## src/rtl/sigmoid_grad_if.sv

```systemverilog
// Handshake bundle between the activation output buffer and the gradient unit.
// Carries the y input channel, the gradient output channel and the busy flag.
// Optional SIGMOID_GRAD_ERR_EN adds the back-propagated error operand in_err.
interface sigmoid_grad_if;
    logic        in_valid;
    logic        in_ready;
    logic [31:0] in_y;
`ifdef SIGMOID_GRAD_ERR_EN
    logic [31:0] in_err;
`endif
    logic        out_valid;
    logic        out_ready;
    logic [31:0] out_grad;
    logic        busy;

`ifdef SIGMOID_GRAD_ERR_EN
    modport master (output in_valid, in_y, in_err, out_ready,
                    input  in_ready, out_valid, out_grad, busy);
    modport slave  (input  in_valid, in_y, in_err, out_ready,
                    output in_ready, out_valid, out_grad, busy);
`else
    modport master (output in_valid, in_y, out_ready,
                    input  in_ready, out_valid, out_grad, busy);
    modport slave  (input  in_valid, in_y, out_ready,
                    output in_ready, out_valid, out_grad, busy);
`endif
endinterface

```

## src/rtl/sigmoid_grad.sv

```systemverilog
// Sigmoid backward gradient y*(1-y) on float32 via a sequential shift-add mantissa multiplier.
// Latency: out_valid rises N+2 edges after acceptance (2N+3 with SIGMOID_GRAD_ERR_EN), N=24/BITS_PER_CYCLE.
// Backpressure: one operation in flight; in_ready only in IDLE; result held in DONE until out_ready.
// Optional macro SIGMOID_GRAD_ERR_EN: second pass multiplies by in_err (delta = err*y*(1-y)).
module sigmoid_grad #(
    parameter int BITS_PER_CYCLE = 1
) (
    input  logic         clk,
    input  logic         rstn,
    sigmoid_grad_if.slave bus
);
    localparam int N  = 24 / BITS_PER_CYCLE;
    localparam int CW = (N > 1) ? $clog2(N) : 1;

    typedef enum logic [2:0] {IDLE, PREP, MUL, NORM, DONE} state_t;

    state_t             state_q;
    logic [31:0]        y_q;
    logic               zero_q;
    logic signed [10:0] ea_q;
    logic signed [10:0] eb_q;
    logic [47:0]        mcand_q;
    logic [23:0]        mplier_q;
    logic [47:0]        acc_q;
    logic [CW-1:0]      cnt_q;
    logic [31:0]        out_grad_q;
    logic               out_valid_q;
    logic               in_ready_q;
    logic               busy_q;
`ifdef SIGMOID_GRAD_ERR_EN
    logic [31:0]        err_q;
    logic               pass_q;
`endif

    logic [7:0]         e_y, s_y;
    logic [24:0]        a_y, d_y, md_ext;
    logic [4:0]         k_y;
    logic [23:0]        md_y;
    logic signed [10:0] expd_y;
    logic               prep_zero;
    logic [47:0]        sum_m;
    logic signed [10:0] exp_n;
    logic [22:0]        mant_n;
    logic               flush_n;
    logic [31:0]        res_n;
    logic               unused_bits;

    // Compute D = 1-y, normalise it to a 24-bit mantissa and its biased exponent
    always_comb begin
        e_y       = y_q[30:23];
        s_y       = 8'd127 - e_y;
        prep_zero = y_q[31] || (e_y >= 8'd127) || (e_y == 8'd0);
        a_y       = {1'b1, y_q[22:0], 1'b0} >> s_y;
        d_y       = (s_y >= 8'd26) ? 25'h100_0000 : 25'h100_0000 - a_y;
        k_y       = 5'd0;
        for (int i = 0; i < 25; i++) begin
            if (d_y[i]) k_y = 5'(i);
        end
        md_ext    = d_y << (5'd24 - k_y);
        md_y      = md_ext[24:1];
        expd_y    = 11'sd103 + $signed({6'b0, k_y});
    end

    // Retire BITS_PER_CYCLE multiplier bits (LSB first) into the accumulator
    always_comb begin
        sum_m = acc_q;
        for (int i = 0; i < BITS_PER_CYCLE; i++) begin
            if (mplier_q[i]) sum_m = sum_m + (mcand_q << i);
        end
    end

    // Normalise the 48-bit product; truncate, flush tiny results, saturate huge ones
    always_comb begin
        exp_n   = ea_q + eb_q - 11'sd127 + $signed({10'b0, acc_q[47]});
        mant_n  = acc_q[47] ? acc_q[46:24] : acc_q[45:23];
        flush_n = zero_q || (exp_n <= 11'sd0);
        if (flush_n) begin
            res_n = '0;
        end else if (exp_n >= 11'sd255) begin
            // only reachable when scaling by a large in_err
            res_n = 32'h7F80_0000;
        end else begin
            res_n = {1'b0, exp_n[7:0], mant_n};
        end
    end

    assign unused_bits = ^{acc_q[22:0], md_ext[0]};

    // Control FSM and datapath registers
    always_ff @(posedge clk or negedge rstn) begin
        if (!rstn) begin
            state_q     <= IDLE;
            y_q         <= '0;
            zero_q      <= 1'b0;
            ea_q        <= '0;
            eb_q        <= '0;
            mcand_q     <= '0;
            mplier_q    <= '0;
            acc_q       <= '0;
            cnt_q       <= '0;
            out_grad_q  <= '0;
            out_valid_q <= 1'b0;
            in_ready_q  <= 1'b1;
            busy_q      <= 1'b0;
`ifdef SIGMOID_GRAD_ERR_EN
            err_q       <= '0;
            pass_q      <= 1'b0;
`endif
        end else begin
            case (state_q)
                IDLE: begin
                    if (bus.in_valid) begin
                        y_q        <= bus.in_y;
`ifdef SIGMOID_GRAD_ERR_EN
                        err_q      <= bus.in_err;
`endif
                        in_ready_q <= 1'b0;
                        busy_q     <= 1'b1;
                        state_q    <= PREP;
                    end
                end
                PREP: begin
                    zero_q   <= prep_zero;
                    ea_q     <= {3'b0, e_y};
                    eb_q     <= expd_y;
                    mcand_q  <= {24'b0, 1'b1, y_q[22:0]};
                    mplier_q <= md_y;
                    acc_q    <= '0;
                    cnt_q    <= '0;
                    state_q  <= MUL;
                end
                MUL: begin
                    acc_q    <= sum_m;
                    mcand_q  <= mcand_q << BITS_PER_CYCLE;
                    mplier_q <= mplier_q >> BITS_PER_CYCLE;
                    cnt_q    <= cnt_q + 1'b1;
                    if (cnt_q == CW'(N - 1)) state_q <= NORM;
                end
                NORM: begin
`ifdef SIGMOID_GRAD_ERR_EN
                    if (!pass_q) begin
                        // second pass: scale y*(1-y) by the error operand
                        pass_q   <= 1'b1;
                        zero_q   <= flush_n || (err_q[30:23] == 8'h00) || (err_q[30:23] == 8'hFF);
                        ea_q     <= exp_n;
                        eb_q     <= {3'b0, err_q[30:23]};
                        mcand_q  <= {24'b0, 1'b1, mant_n};
                        mplier_q <= {1'b1, err_q[22:0]};
                        acc_q    <= '0;
                        cnt_q    <= '0;
                        state_q  <= MUL;
                    end else begin
                        pass_q      <= 1'b0;
                        out_grad_q  <= (res_n == '0) ? '0 : {err_q[31], res_n[30:0]};
                        out_valid_q <= 1'b1;
                        state_q     <= DONE;
                    end
`else
                    out_grad_q  <= res_n;
                    out_valid_q <= 1'b1;
                    state_q     <= DONE;
`endif
                end
                DONE: begin
                    if (bus.out_ready) begin
                        out_valid_q <= 1'b0;
                        in_ready_q  <= 1'b1;
                        busy_q      <= 1'b0;
                        state_q     <= IDLE;
                    end
                end
                default: state_q <= IDLE;
            endcase
        end
    end

    assign bus.in_ready  = in_ready_q;
    assign bus.out_valid = out_valid_q;
    assign bus.out_grad  = out_grad_q;
    assign bus.busy      = busy_q;
endmodule

```

## src/flat_wrapper.sv

```systemverilog
// flat-port wrapper written by rule: the top's interface ports become plain ports
module sigmoid_grad_flat 
#(
    parameter int BITS_PER_CYCLE = 1
)
  (clk, rstn, bus_in_valid, bus_in_y, bus_out_ready, bus_in_ready, bus_out_valid, bus_out_grad, bus_busy);
  sigmoid_grad_if bus_i ();
  input  logic clk;
  input  logic rstn;
  input wire logic [$bits(bus_i.in_valid)-1:0] bus_in_valid;
  input wire logic [$bits(bus_i.in_y)-1:0] bus_in_y;
  input wire logic [$bits(bus_i.out_ready)-1:0] bus_out_ready;
  output wire logic [$bits(bus_i.in_ready)-1:0] bus_in_ready;
  output wire logic [$bits(bus_i.out_valid)-1:0] bus_out_valid;
  output wire logic [$bits(bus_i.out_grad)-1:0] bus_out_grad;
  output wire logic [$bits(bus_i.busy)-1:0] bus_busy;
  assign bus_i.in_valid = bus_in_valid;
  assign bus_i.in_y = bus_in_y;
  assign bus_i.out_ready = bus_out_ready;
  assign bus_in_ready = bus_i.in_ready;
  assign bus_out_valid = bus_i.out_valid;
  assign bus_out_grad = bus_i.out_grad;
  assign bus_busy = bus_i.busy;
  sigmoid_grad #(.BITS_PER_CYCLE(BITS_PER_CYCLE)) u_core (.clk(clk), .rstn(rstn), .bus(bus_i));
endmodule
```

## config.mk

```make
export PLATFORM = asap7
export DESIGN_NAME = sigmoid_grad_flat
export DESIGN_NICKNAME = d
export VERILOG_FILES = /design/src/rtl/sigmoid_grad_if.sv /design/src/rtl/sigmoid_grad.sv /design/src/flat_wrapper.sv
export SDC_FILE = /design/constraint.sdc
export NUM_CORES = 1
export LEC_CHECK = 0
export BUFFER_PORTS_ARGS = -buffer_cell BUFx4_ASAP7_75t_R
export CORE_MARGIN = 2
export CORE_UTILIZATION = 56
export CORNER = BC
export CTS_CLUSTER_DIAMETER = 15
export DETAILED_ROUTE_END_ITERATION = 7
export GPL_ROUTABILITY_DRIVEN = 0
export GPL_TIMING_DRIVEN = 0
export PLACE_DENSITY_LB_ADDON = 0.1
export SLEW_MARGIN = 20
export SYNTH_ARGS = -nofsm -noshare
export SYNTH_HDL_FRONTEND = slang
export SYNTH_SLANG_ARGS = --single-unit
```

## constraint.sdc

```tcl
# times in ps, capacitances in fF
create_clock -name clk -period 1200 [get_ports clk]
set_input_delay 120 -clock clk [delete_from_list [all_inputs] [get_ports clk]]
set_output_delay 120 -clock clk [all_outputs]
set_load 2 [all_outputs]
```

Word level (Yosys, flattened, before mapping)
Cells that the tools add are included.
{"block": "word_totals", "input_bits": 36, "romBits": 0, "wordCells": 94, "output_inout_bits": 35, "latch_bits": 0, "regBits": 215, "mem_count": 0, "mem_bits_rw": 0}
{"block": "classes", "magnitude_cmp": 4, "multipliers": 0, "addsub": 9, "n_reduce_logical": 13, "bitwise": 0, "n_shift": 2, "n_eq_ne": 9, "div_mod_pow": 0, "mux": 44}
{"op": "one-hot mux 48 bit (2 select lines)", "n": 2}
{"op": "two-way mux 5 bit", "n": 23}
{"op": "adder 48 bit", "n": 1}
{"op": "two-way mux 48 bit", "n": 1}
{"op": "one-hot mux 24 bit (2 select lines)", "n": 1}
{"op": "two-way mux 32 bit", "n": 1}
{"op": "two-way mux 31 bit", "n": 1}
{"op": "two-way mux 25 bit", "n": 1}
{"op": "<< shifter 25 x 5 -> 25 bit", "n": 1}
{"op": ">> shifter 25 x 8 -> 25 bit", "n": 1}
{"op": "subtractor 25 bit, first input constant", "n": 1}
{"op": "two-way mux 23 bit", "n": 1}
{"op": "one-hot mux 3 bit (5 select lines)", "n": 1}
{"op": "adder 11 x 2 -> 11 bit", "n": 1}
{"op": "adder 9 x 11 -> 11 bit", "n": 1}
{"op": ">= comparator 11 x 9 -> 1 bit, second input constant", "n": 1}
{"op": "less-or-equal comparator 11 x 1 -> 1 bit, second input constant", "n": 1}
{"op": "subtractor 11 x 8 -> 11 bit, second input constant", "n": 1}
{"op": "one-hot mux 5 bit (2 select lines)", "n": 1}
{"op": "two-way mux 3 bit", "n": 3}
{"op": "adder 7 x 5 -> 8 bit, first input constant", "n": 1}
{"op": ">= comparator 8 x 5 -> 1 bit, second input constant", "n": 1}
{"op": ">= comparator 8 x 7 -> 1 bit, second input constant", "n": 1}
{"op": "logical NOT 8 bit", "n": 1}
{"op": "other kinds (16)", "n": 32}

Depth between registers and ports, before layout
Gate-level depths: netlist of run 1.
{"block": "depth", "depth_word": 31, "ltp_mapped": 26}

Least setup slack after synthesis of run 1
No wires, ideal clock.
{"block": "synth_timing", "path_kind": "register -> register", "from": "reg u_core.y_q[25]", "to": "reg u_core.mplier_q[22]", "synth_period_minus_slack_ps": 578.5, "slack_ps": 621.5, "t_required_ps": 1185.3, "t_arrival_ps": 563.8, "stages_incl_launch_ff": 24, "setup_ps": 14.7, "path_cell_list": "DFFASRHQNx1 INVx2 AND3x2 BUFx2 AO221x1 OA211x2 AO221x1 OR5x1 BUFx6f OR3x1 BUFx6f OR3x1 BUFx6f OR3x2 XNOR2x1 AO221x1 BUFx3 OA21x2 OR3x2 NAND2x2 BUFx2 AND3x1 OA21x2 AO211x2"}
{"block": "synth_via", "elab_chain_cells": 31, "elab_cells_between_ends": 32, "classes_between": "add/sub: 3; order compare: 1; shift: 2; mux: 26"}
{"element": "start: declaration", "line_no": "sigmoid_grad.sv:18", "source": "logic [31:0] y_q;"}
{"element": "start signal: assignment", "line_no": "sigmoid_grad.sv:113", "source": "y_q <= bus.in_y;"}
{"element": "subtractor 7 x 8 -> 8 bit *", "line_no": "sigmoid_grad.sv:51", "source": "s_y = 8'd127 - e_y;"}
{"element": ">> shifter 25 x 8 -> 25 bit", "line_no": "sigmoid_grad.sv:53", "source": "a_y = {1'b1, y_q[22:0], 1'b0} >> s_y;"}
{"element": "subtractor 25 bit", "line_no": "sigmoid_grad.sv:54", "source": "d_y = (s_y >= 8'd26) ? 25'h100_0000 : 25'h100_0000 - a_y;"}
{"element": "two-way mux 25 bit *", "line_no": "sigmoid_grad.sv:54"}
{"element": "two-way mux 1 bit", "line_no": "sigmoid_grad.sv:57", "source": "if (d_y[i]) k_y = 5'(i);"}
{"element": "two-way mux 5 bit (23 in a row)", "line_no": "sigmoid_grad.sv:57"}
{"element": "subtractor 5 bit", "line_no": "sigmoid_grad.sv:59", "source": "md_ext = d_y << (5'd24 - k_y);"}
{"element": "<< shifter 25 x 5 -> 25 bit *", "line_no": "sigmoid_grad.sv:59"}
{"element": "one-hot mux 24 bit (2 select lines) *", "line_no": "sigmoid_grad.sv:110", "source": "case (state_q)"}
{"element": "end signal: assignment", "line_no": "sigmoid_grad.sv:127", "source": "mplier_q <= md_y;"}
{"element": "end signal: assignment", "line_no": "sigmoid_grad.sv:135", "source": "mplier_q <= mplier_q >> BITS_PER_CYCLE;"}
{"element": "end: declaration", "line_no": "sigmoid_grad.sv:23", "source": "logic [23:0] mplier_q;"}
Every way passes the cells marked *; elsewhere a longest branch is shown, timed or not.
A chain may end at the register's enable or synchronous reset.

Final worst setup path of run 1
Same ends and word-level chain as after synthesis.

==> results of run 1 <==
## Yosys cell counts, types with 35 or more instances
cell and number:
AND2x2 105, AND3x1 76, AO21x1 167, AO221x1 36, AO32x1 35, AOI21x1 35
BUFx2 135, DFFASRHQNx1 209, INVx1 140, MAJx2 51, NAND2x1 71, NOR2x1 84
OA211x2 42, OA21x2 84, OAI21x1 90, OAI22x1 53, OR2x2 57, OR3x1 61
XNOR2x2 75, XOR2x2 57
## per-layer routing
metal	wire length (um)	part of all wire [%]	GRT usage, %	vias up
M4	631	11	2.22	90
M7	0	0	0	-
M6	0	0	0	0
M2	2250	39	26.4	10700
M5	77	1.3	0.949	0
M1	-	-	-	7039
M3	2760	48	20.8	1207
## layout by cell type, fill, tap and decap left out, drive strengths merged, types with 8 or more instances in the layout
| cell type | Yosys | final |
|---|---|---|
| BUF | 158 | 273 |
| DFFASRHQN | 209 | 209 |
| TIEHI | 1 | 209 |
| AO21 | 168 | 168 |
| INV | 143 | 145 |
| AND2 | 106 | 106 |
| OAI21 | 90 | 90 |
| NOR2 | 85 | 85 |
| OA21 | 84 | 84 |
| AND3 | 78 | 78 |
| XNOR2 | 78 | 78 |
| NAND2 | 72 | 72 |
| OR3 | 63 | 63 |
| OR2 | 57 | 57 |
| XOR2 | 57 | 57 |
| OAI22 | 53 | 53 |
| MAJ | 51 | 51 |
| OA211 | 42 | 42 |
| AO221 | 37 | 37 |
| AOI21 | 35 | 35 |
| AO32 | 35 | 35 |
| OA22 | 29 | 29 |
| AND4 | 20 | 20 |
| AO22 | 16 | 16 |
| AO211 | 12 | 12 |
| AOI211 | 11 | 11 |
| AO31 | 10 | 10 |
| OA31 | 9 | 9 |
| OR4 | 8 | 8 |
| OR5 | 8 | 8 |
## final cells by class
cell class / instances / area (sq um) / share of cell area (%)
repair buffers: 71 / 7.73 / 2.74
clock buffers: 44 / 7.48 / 2.65
multi-input cells: 1354 / 155 / 54.9
inverters: 143 / 6.30 / 2.24
tie cells: 210 / 9.19 / 3.26
plain buffers: 158 / 12.4 / 4.39
clock inverters: 2 / 0.175 / 0.0621
flip-flops and latches: 209 / 79.2 / 28.1
well taps: 156 / 4.55 / 1.61
## state kept, by name (all words and copies together) (netlist names)
register / cells
u_core.mcand_q: 48
u_core.cnt_q: 5
u_core.y_q: 32
u_core.ea_q: 8
u_core.bus.in_ready: 1
u_core.mplier_q: 24
u_core.bus.out_valid: 1
u_core.acc_q: 48
u_core.bus.busy: 1
u_core.zero_q: 1
u_core.state_q: 3
u_core.eb_q: 6
u_core.bus.out_grad: 31
## worst paths after layout
path	from	to	slack [ps]	cells after the start
worst max-delay path	u_core.y_q[25]	u_core.mplier_q[22]	553	23
worst min-delay path	u_core.bus.in_ready	u_core.bus.in_ready	39	1
worst max register to register	u_core.y_q[25]	u_core.mplier_q[22]	553	23
worst min register to register	u_core.bus.in_ready	u_core.bus.in_ready	39	1
max in group asynchronous	rstn	u_core.y_q[1]	1002	3
min in group asynchronous	rstn	u_core.bus.out_grad[10]	43	1
## cells by family (layout without fill, tap and decap cells)
| group | count (synthesis) | after routing | share of synthesized area [%] |
|---|---|---|---|
| fa+ha+maj | 53 | 53 | 2.81 |
| compound gates | 655 | 655 | 31.5 |
| other cells | 2 | 210 | 0.0346 |
| buf+inv | 301 | 418 | 7.39 |
| xor+xnor | 135 | 135 | 8.59 |
| simple gates | 511 | 511 | 18.4 |
| flops | 209 | 209 | 31.4 |
## worst max-delay path, delay by kind of cell, from the launching register on
kind                      cells  cell delay (ps)
and+or+nand+nor               8              207
DFF                           1               56
buffers and inverters         7              141
xor gates and xnor gates      1               34
AOI/OAI and AO/OA             7              178
## stage by stage
stage	cell area, sq um	hold slack, ps	cells	setup WS (ps)	utilization [%]
floorplan	262	37.0	2074	621	-
global placement	273	38.2	2299	571	61.3
detailed placement	274	39.2	2301	567	61.5
CTS	282	39.4	2347	563	63.2
global route	282	40.2	2347	538	63.2
finish	282	39.2	2347	553	63.2
==> results.ini, run 1 <==
[synthesis]
syn_inst = 1866
synthTopCellsByArea = DFFASRHQNx1, AO21x1, XNOR2x2, OAI21x1, BUFx2
ys_types = 55
synth_ff_type = DFFASRHQNx1
synth_seq_cells = 209
synth_area_per_cell_sq_um = 0.135
ys_warn_count = 1
synthArstFlopShare_pct = 100
synth_area_sq_um = 253
seq_area_frac_synth_pct = 31.4
post-synth-top-area-cell = DFFASRHQNx1
synth_top_area_share_pct = 31.4

[routing]
drcViolationCount = 0
avgRoutedWirePerCell_um = 2.44
viasPerCell = 8.13
ant_nets = 0
drt_iter0_markers = 472
routed_wl_mm = 5.72
dr.pass1.iters = 5
num_vias = 19100

[cells_and_area]
fin_nets = 2211
diodes = 0
drive_gt1_share_pct = 38.0
fill_cells = 2439
syn_to_final_growth_pct = 11.5

[sta]
period_minus_slack_ps = 647
final_max_slew_viol_count = 0
finClkSkew_ps = 6.38
tns_ps = 0
rsz0062_at_grt = no
worst_pin_slew_ps = 182
post-route-period-util_pct = 53.9
hold_viol = 0
setup_viol = 0
fmax_mhz = 1550
slew-limit-headroom_pct = 43.1

[clock_network]
hold_buffers = 0
numClockSinks = 209
clockRootBuffer = BUFx4
cts_setup_buffers = 0
ctsResizeCount = 0
htreeDepth = 1
cts_tree = done
clk_latency_ps = 76
cts.reportedPaths.clkPinSlew_ps = 12
cts_made_buffers = 26
clk_path_buf_depth = 3

[setup_path]
required_ps = 1258
slowest_stage = DFFASRHQNx1
path_max_fanout = 10
cp_cell_sequence = INVx2 > AND3x2 > BUFx2 > AO221x1 > OA211x2 > AO221x1 > OR5x1 > BUFx6f > OR3x1 > BUFx6f > OR3x1 > BUFx6f > NOR3x1 > XNOR2x2 > AO32x1 > BUFx3 > OA21x2 > OR3x2 > NAND2x2 > BUFx2 > AND3x1 > OA21x2 > AO211x2
cp_common_cell = BUFx6f
critPathKind = reg2reg
endpoint_kind = flop
crit_path_start_kind = flop
arrival_ps = 705
cpPeakStageDelay_ps = 56

[min_path]
hold_class = reg2reg

[grt]
grt_usage_pct = 10.4
grt_pass1_vias = 16500
gr-total-overflow = 0
grt_max_degree = 83
grt_pass1_wl_mm = 8.87

[floorplan]
initial_core_util_pct = 56.7
rows = 78
coreArea_sq_um = 446
dieArea_sq_um = 637
die_h_um = 25.2
ios = 71
die_x_um = 25.2

[place]
portBuffers = 69
dpl.hpwl_mm = 4.46

[job]
max-cap-violations = 0

[run_status]
status = complete, no violations

Power of run 1 is not shown: default switching activity piles up to over one toggle a cycle in this logic, so the estimate is an artifact.
==> run 2: changes to the inputs <==
==> constraint.sdc (replaced) <==
# times in ps, capacitances in fF
create_clock -name clk -period 520 [get_ports clk]
set_input_delay 52 -clock clk [delete_from_list [all_inputs] [get_ports clk]]
set_output_delay 52 -clock clk [all_outputs]
set_load 2 [all_outputs]
==> run 2 against run 1 <==
The run now ends with setup timing unresolved; core utilization increased by 3.1 points; global-route usage increased by 0.57 points; via count increased by 3.2%; non-clock buffer count increased by 136; count of clock-buffer cells in the layout decreased by 5; critical path type unchanged; critical endpoint is now u_core.mplier_q[7]; largest cell class unchanged; highest routed layer unchanged.
==> results.ini, run 2 (synthesis results as in run 1) <==
[sta]
finClkSkew_ps = 6.36  ; was 6.38 ps
fin_ws_ps = -46.4  ; was 553 ps
rsz0062_at_grt = yes  ; was no
final_max_slew_viol_count = 0  ; unchanged
worst_pin_slew_ps = 196  ; was 182 ps
hold_viol = 0  ; unchanged
fmax_mhz = 1770  ; was 1550 MHz
post-route-period-util_pct = 109  ; was 53.9%
slew-limit-headroom_pct = 38.6  ; was 43.1%
setup_viol = 27  ; was 0
period_minus_slack_ps = 566  ; was 647 ps

[min_path]
min_from = bus_in_y[7]  ; was u_core.bus.in_ready
hold_class = in2reg  ; was reg2reg

[place]
placed_area_sq_um = 275  ; was 274 sq um
placedCellCount = 2301  ; unchanged
dp_slack_ps = -93.8  ; was 567 ps
portBuffers = 69  ; unchanged
dpl.hpwl_mm = 4.54  ; was 4.46 mm

[routing]
drt_iter0_markers = 404  ; was 472
viasPerCell = 7.94  ; was 8.13
routed_wl_mm = 6.05  ; was 5.72 mm
avgRoutedWirePerCell_um = 2.44  ; about the same
num_vias = 19700  ; was 19,100
ant_nets = 0  ; unchanged
dr.pass1.iters = 4  ; was 5
drcViolationCount = 0  ; unchanged

[setup_path]
critPathTopFamily = compound AO/OA/AOI/OAI gates  ; was simple AND/OR/NAND/NOR gates
required_ps = 588  ; was 1258 ps
path_max_fanout = 6  ; was 10
cp_common_cell = BUFx6f  ; unchanged
r2r_start = u_core.y_q[23]  ; was u_core.y_q[25]
cp_cell_sequence = BUFx3 > BUFx3 > BUFx3 > NAND2x1 > OA21x2 > AO32x1 > OR2x2 > AO32x2 > OR5x1 > OR3x1 > BUFx6f > OR3x1 > BUFx6f > OR3x2 > XNOR2x1 > AO221x2 > OAI21x1 > BUFx6f > AO21x2 > NAND2x2 > BUFx6f > OR3x1 > AO31x2 > AO222x2  ; was INVx2 > AND3x2 > BUFx2 > AO221x1 > OA211x2 > AO221x1 > OR5x1 > BUFx6f > OR3x1 > BUFx6f > OR3x1 > BUFx6f > NOR3x1 > XNOR2x2 > AO32x1 > BUFx3 > OA21x2 > OR3x2 > NAND2x2 > BUFx2 > AND3x1 > OA21x2 > AO211x2
critPathKind = reg2reg  ; unchanged
endpoint_kind = flop  ; unchanged
slowest_stage = DFFASRHQNx1  ; unchanged
cpPeakStageDelay_ps = 45  ; was 56 ps
critical_path_buf_inv_count = 7  ; unchanged
arrival_ps = 635  ; was 705 ps
crit_start = u_core.y_q[23]  ; was u_core.y_q[25]
crit_path_start_kind = flop  ; unchanged

[floorplan]
ios = 71  ; unchanged
dieArea_sq_um = 637  ; unchanged
die_h_um = 25.2  ; unchanged
initial_core_util_pct = 56.7  ; unchanged
die_x_um = 25.2  ; unchanged
coreArea_sq_um = 446  ; unchanged
rows = 78  ; unchanged

[clock_network]
cts_made_buffers = 27  ; was 26
clk_path_buf_depth = 3  ; unchanged
htreeDepth = 1  ; unchanged
cts.reportedPaths.clkPinSlew_ps = 12  ; about the same
clockRootBuffer = BUFx4  ; unchanged
numClockSinks = 209  ; unchanged
cts_tree = done  ; unchanged
clk_latency_ps = 78  ; was 76 ps

[run_status]
status = finished with violations  ; was complete, no violations
violations = setup timing

[grt]
gr-total-overflow = 0  ; unchanged
grt_usage_pct = 10.9  ; was 10.4%
grt_pass1_vias = 17400  ; was 16,500
grt_pass1_wl_mm = 9.23  ; was 8.87 mm
grt_max_degree = 83  ; unchanged

[cells_and_area]
instances_no_fill = 2479  ; was 2,347
syn_to_final_growth_pct = 16.9  ; was 11.5%
final_cell_mix = DFFASRHQNx1, TIEHIx1, BUFx2  ; was DFFASRHQNx1, TIEHIx1, AO21x1
fill_cells = 2363  ; was 2,439
fin_nets = 2348  ; was 2,211
fin_area_sq_um = 295  ; was 282 sq um
top_regs = u_core.acc_q (48), u_core.mcand_q (48), u_core.y_q (32)  ; unchanged
drive_gt1_share_pct = 42.2  ; was 38.0%
diodes = 0  ; unchanged

[job]
max-cap-violations = 0  ; unchanged

run 2: cell count changes in the layout (fill, tap and decap cells not counted), moves of 4 or more:
cell and delta:
BUFx6f +23, BUFx12f +4, BUFx2 +39, AND2x4 +6, BUFx12 -4, BUFx3 +70, AND2x2 -6
run 2: area by class of cell:
type                            instances  area [sq um]  area share [%]
Clock inverter                          3         0.510           0.173
Clock buffer                           39          6.01            2.03
Sequential cell                       209          79.2            26.8
Tap cell                              156          4.55            1.54
Multi-Input combinational cell       1354           156            52.8
Timing Repair Buffer                  218          20.7            6.99
Tie cell                              210          9.19            3.11
Inverter                              143          6.36            2.15
Buffer                                147          12.9            4.35
run 2: path summary, 6_finish.rpt:
check / to / slack (ps) / cells after the start
worst max register to register: u_core.mplier_q[7] / -46 / 24
worst min-delay path: u_core.y_q[7] / 4 / 3
worst min register to register: u_core.bus.in_ready / 40 / 1
worst max-delay path: u_core.mplier_q[7] / -46 / 24
max in group asynchronous: u_core.bus.in_ready / 353 / 5
min in group asynchronous: u_core.mcand_q[29] / 12 / 4
run 2: per-stage QoR:
stage,util (%),hold slack [ps],setup TNS (ps)
after floorplan,-,26.2,-979
after global placement,61.6,38.7,-2130
after detailed placement,61.7,39.6,-2152
after CTS,65.5,0.478,-1153
after global routing,66.3,0.0487,-1137
final,66.3,4.26,-979
run 2: layer usage:
| layer | GRT usage [%] | vias to the layer above | routed length (um) |
|---|---|---|---|
| M1 | - | 7306 | - |
| M2 | 24.3 | 11000 | 2090 |
| M6 | 0 | 0 | 0 |
| M5 | 1.82 | 0 | 136 |
| M7 | 0.0262 | - | 0 |
| M3 | 24.5 | 1235 | 3270 |
| M4 | 1.86 | 131 | 555 |
run 2: repair_timing:
item,4_1_cts,5_1_grt
endpoints found under the setup margin,29,28
endpoints found under the hold margin,84,19
setup buffers,59,24
hold buffers,38,19
gates resized for setup,47,15
pin swaps,61,44
gates cloned,7,1
run 2: worst register-to-register path, stage by stage (launching register included):
cell,delay (ps)
DFFASRHQNx1,45
BUFx3,16
BUFx3,14
BUFx3,14
NAND2x1,8
OA21x2,18
AO32x1,28
OR2x2,23
AO32x2,30
OR5x1,33
OR3x1,25
BUFx6f,15
OR3x1,22
BUFx6f,16
OR3x2,30
XNOR2x1,18
AO221x2,32
OAI21x1,21
BUFx6f,20
AO21x2,23
NAND2x2,16
BUFx6f,19
OR3x1,26
AO31x2,18
AO222x2,29
Power of run 2 is left out for the same reason.
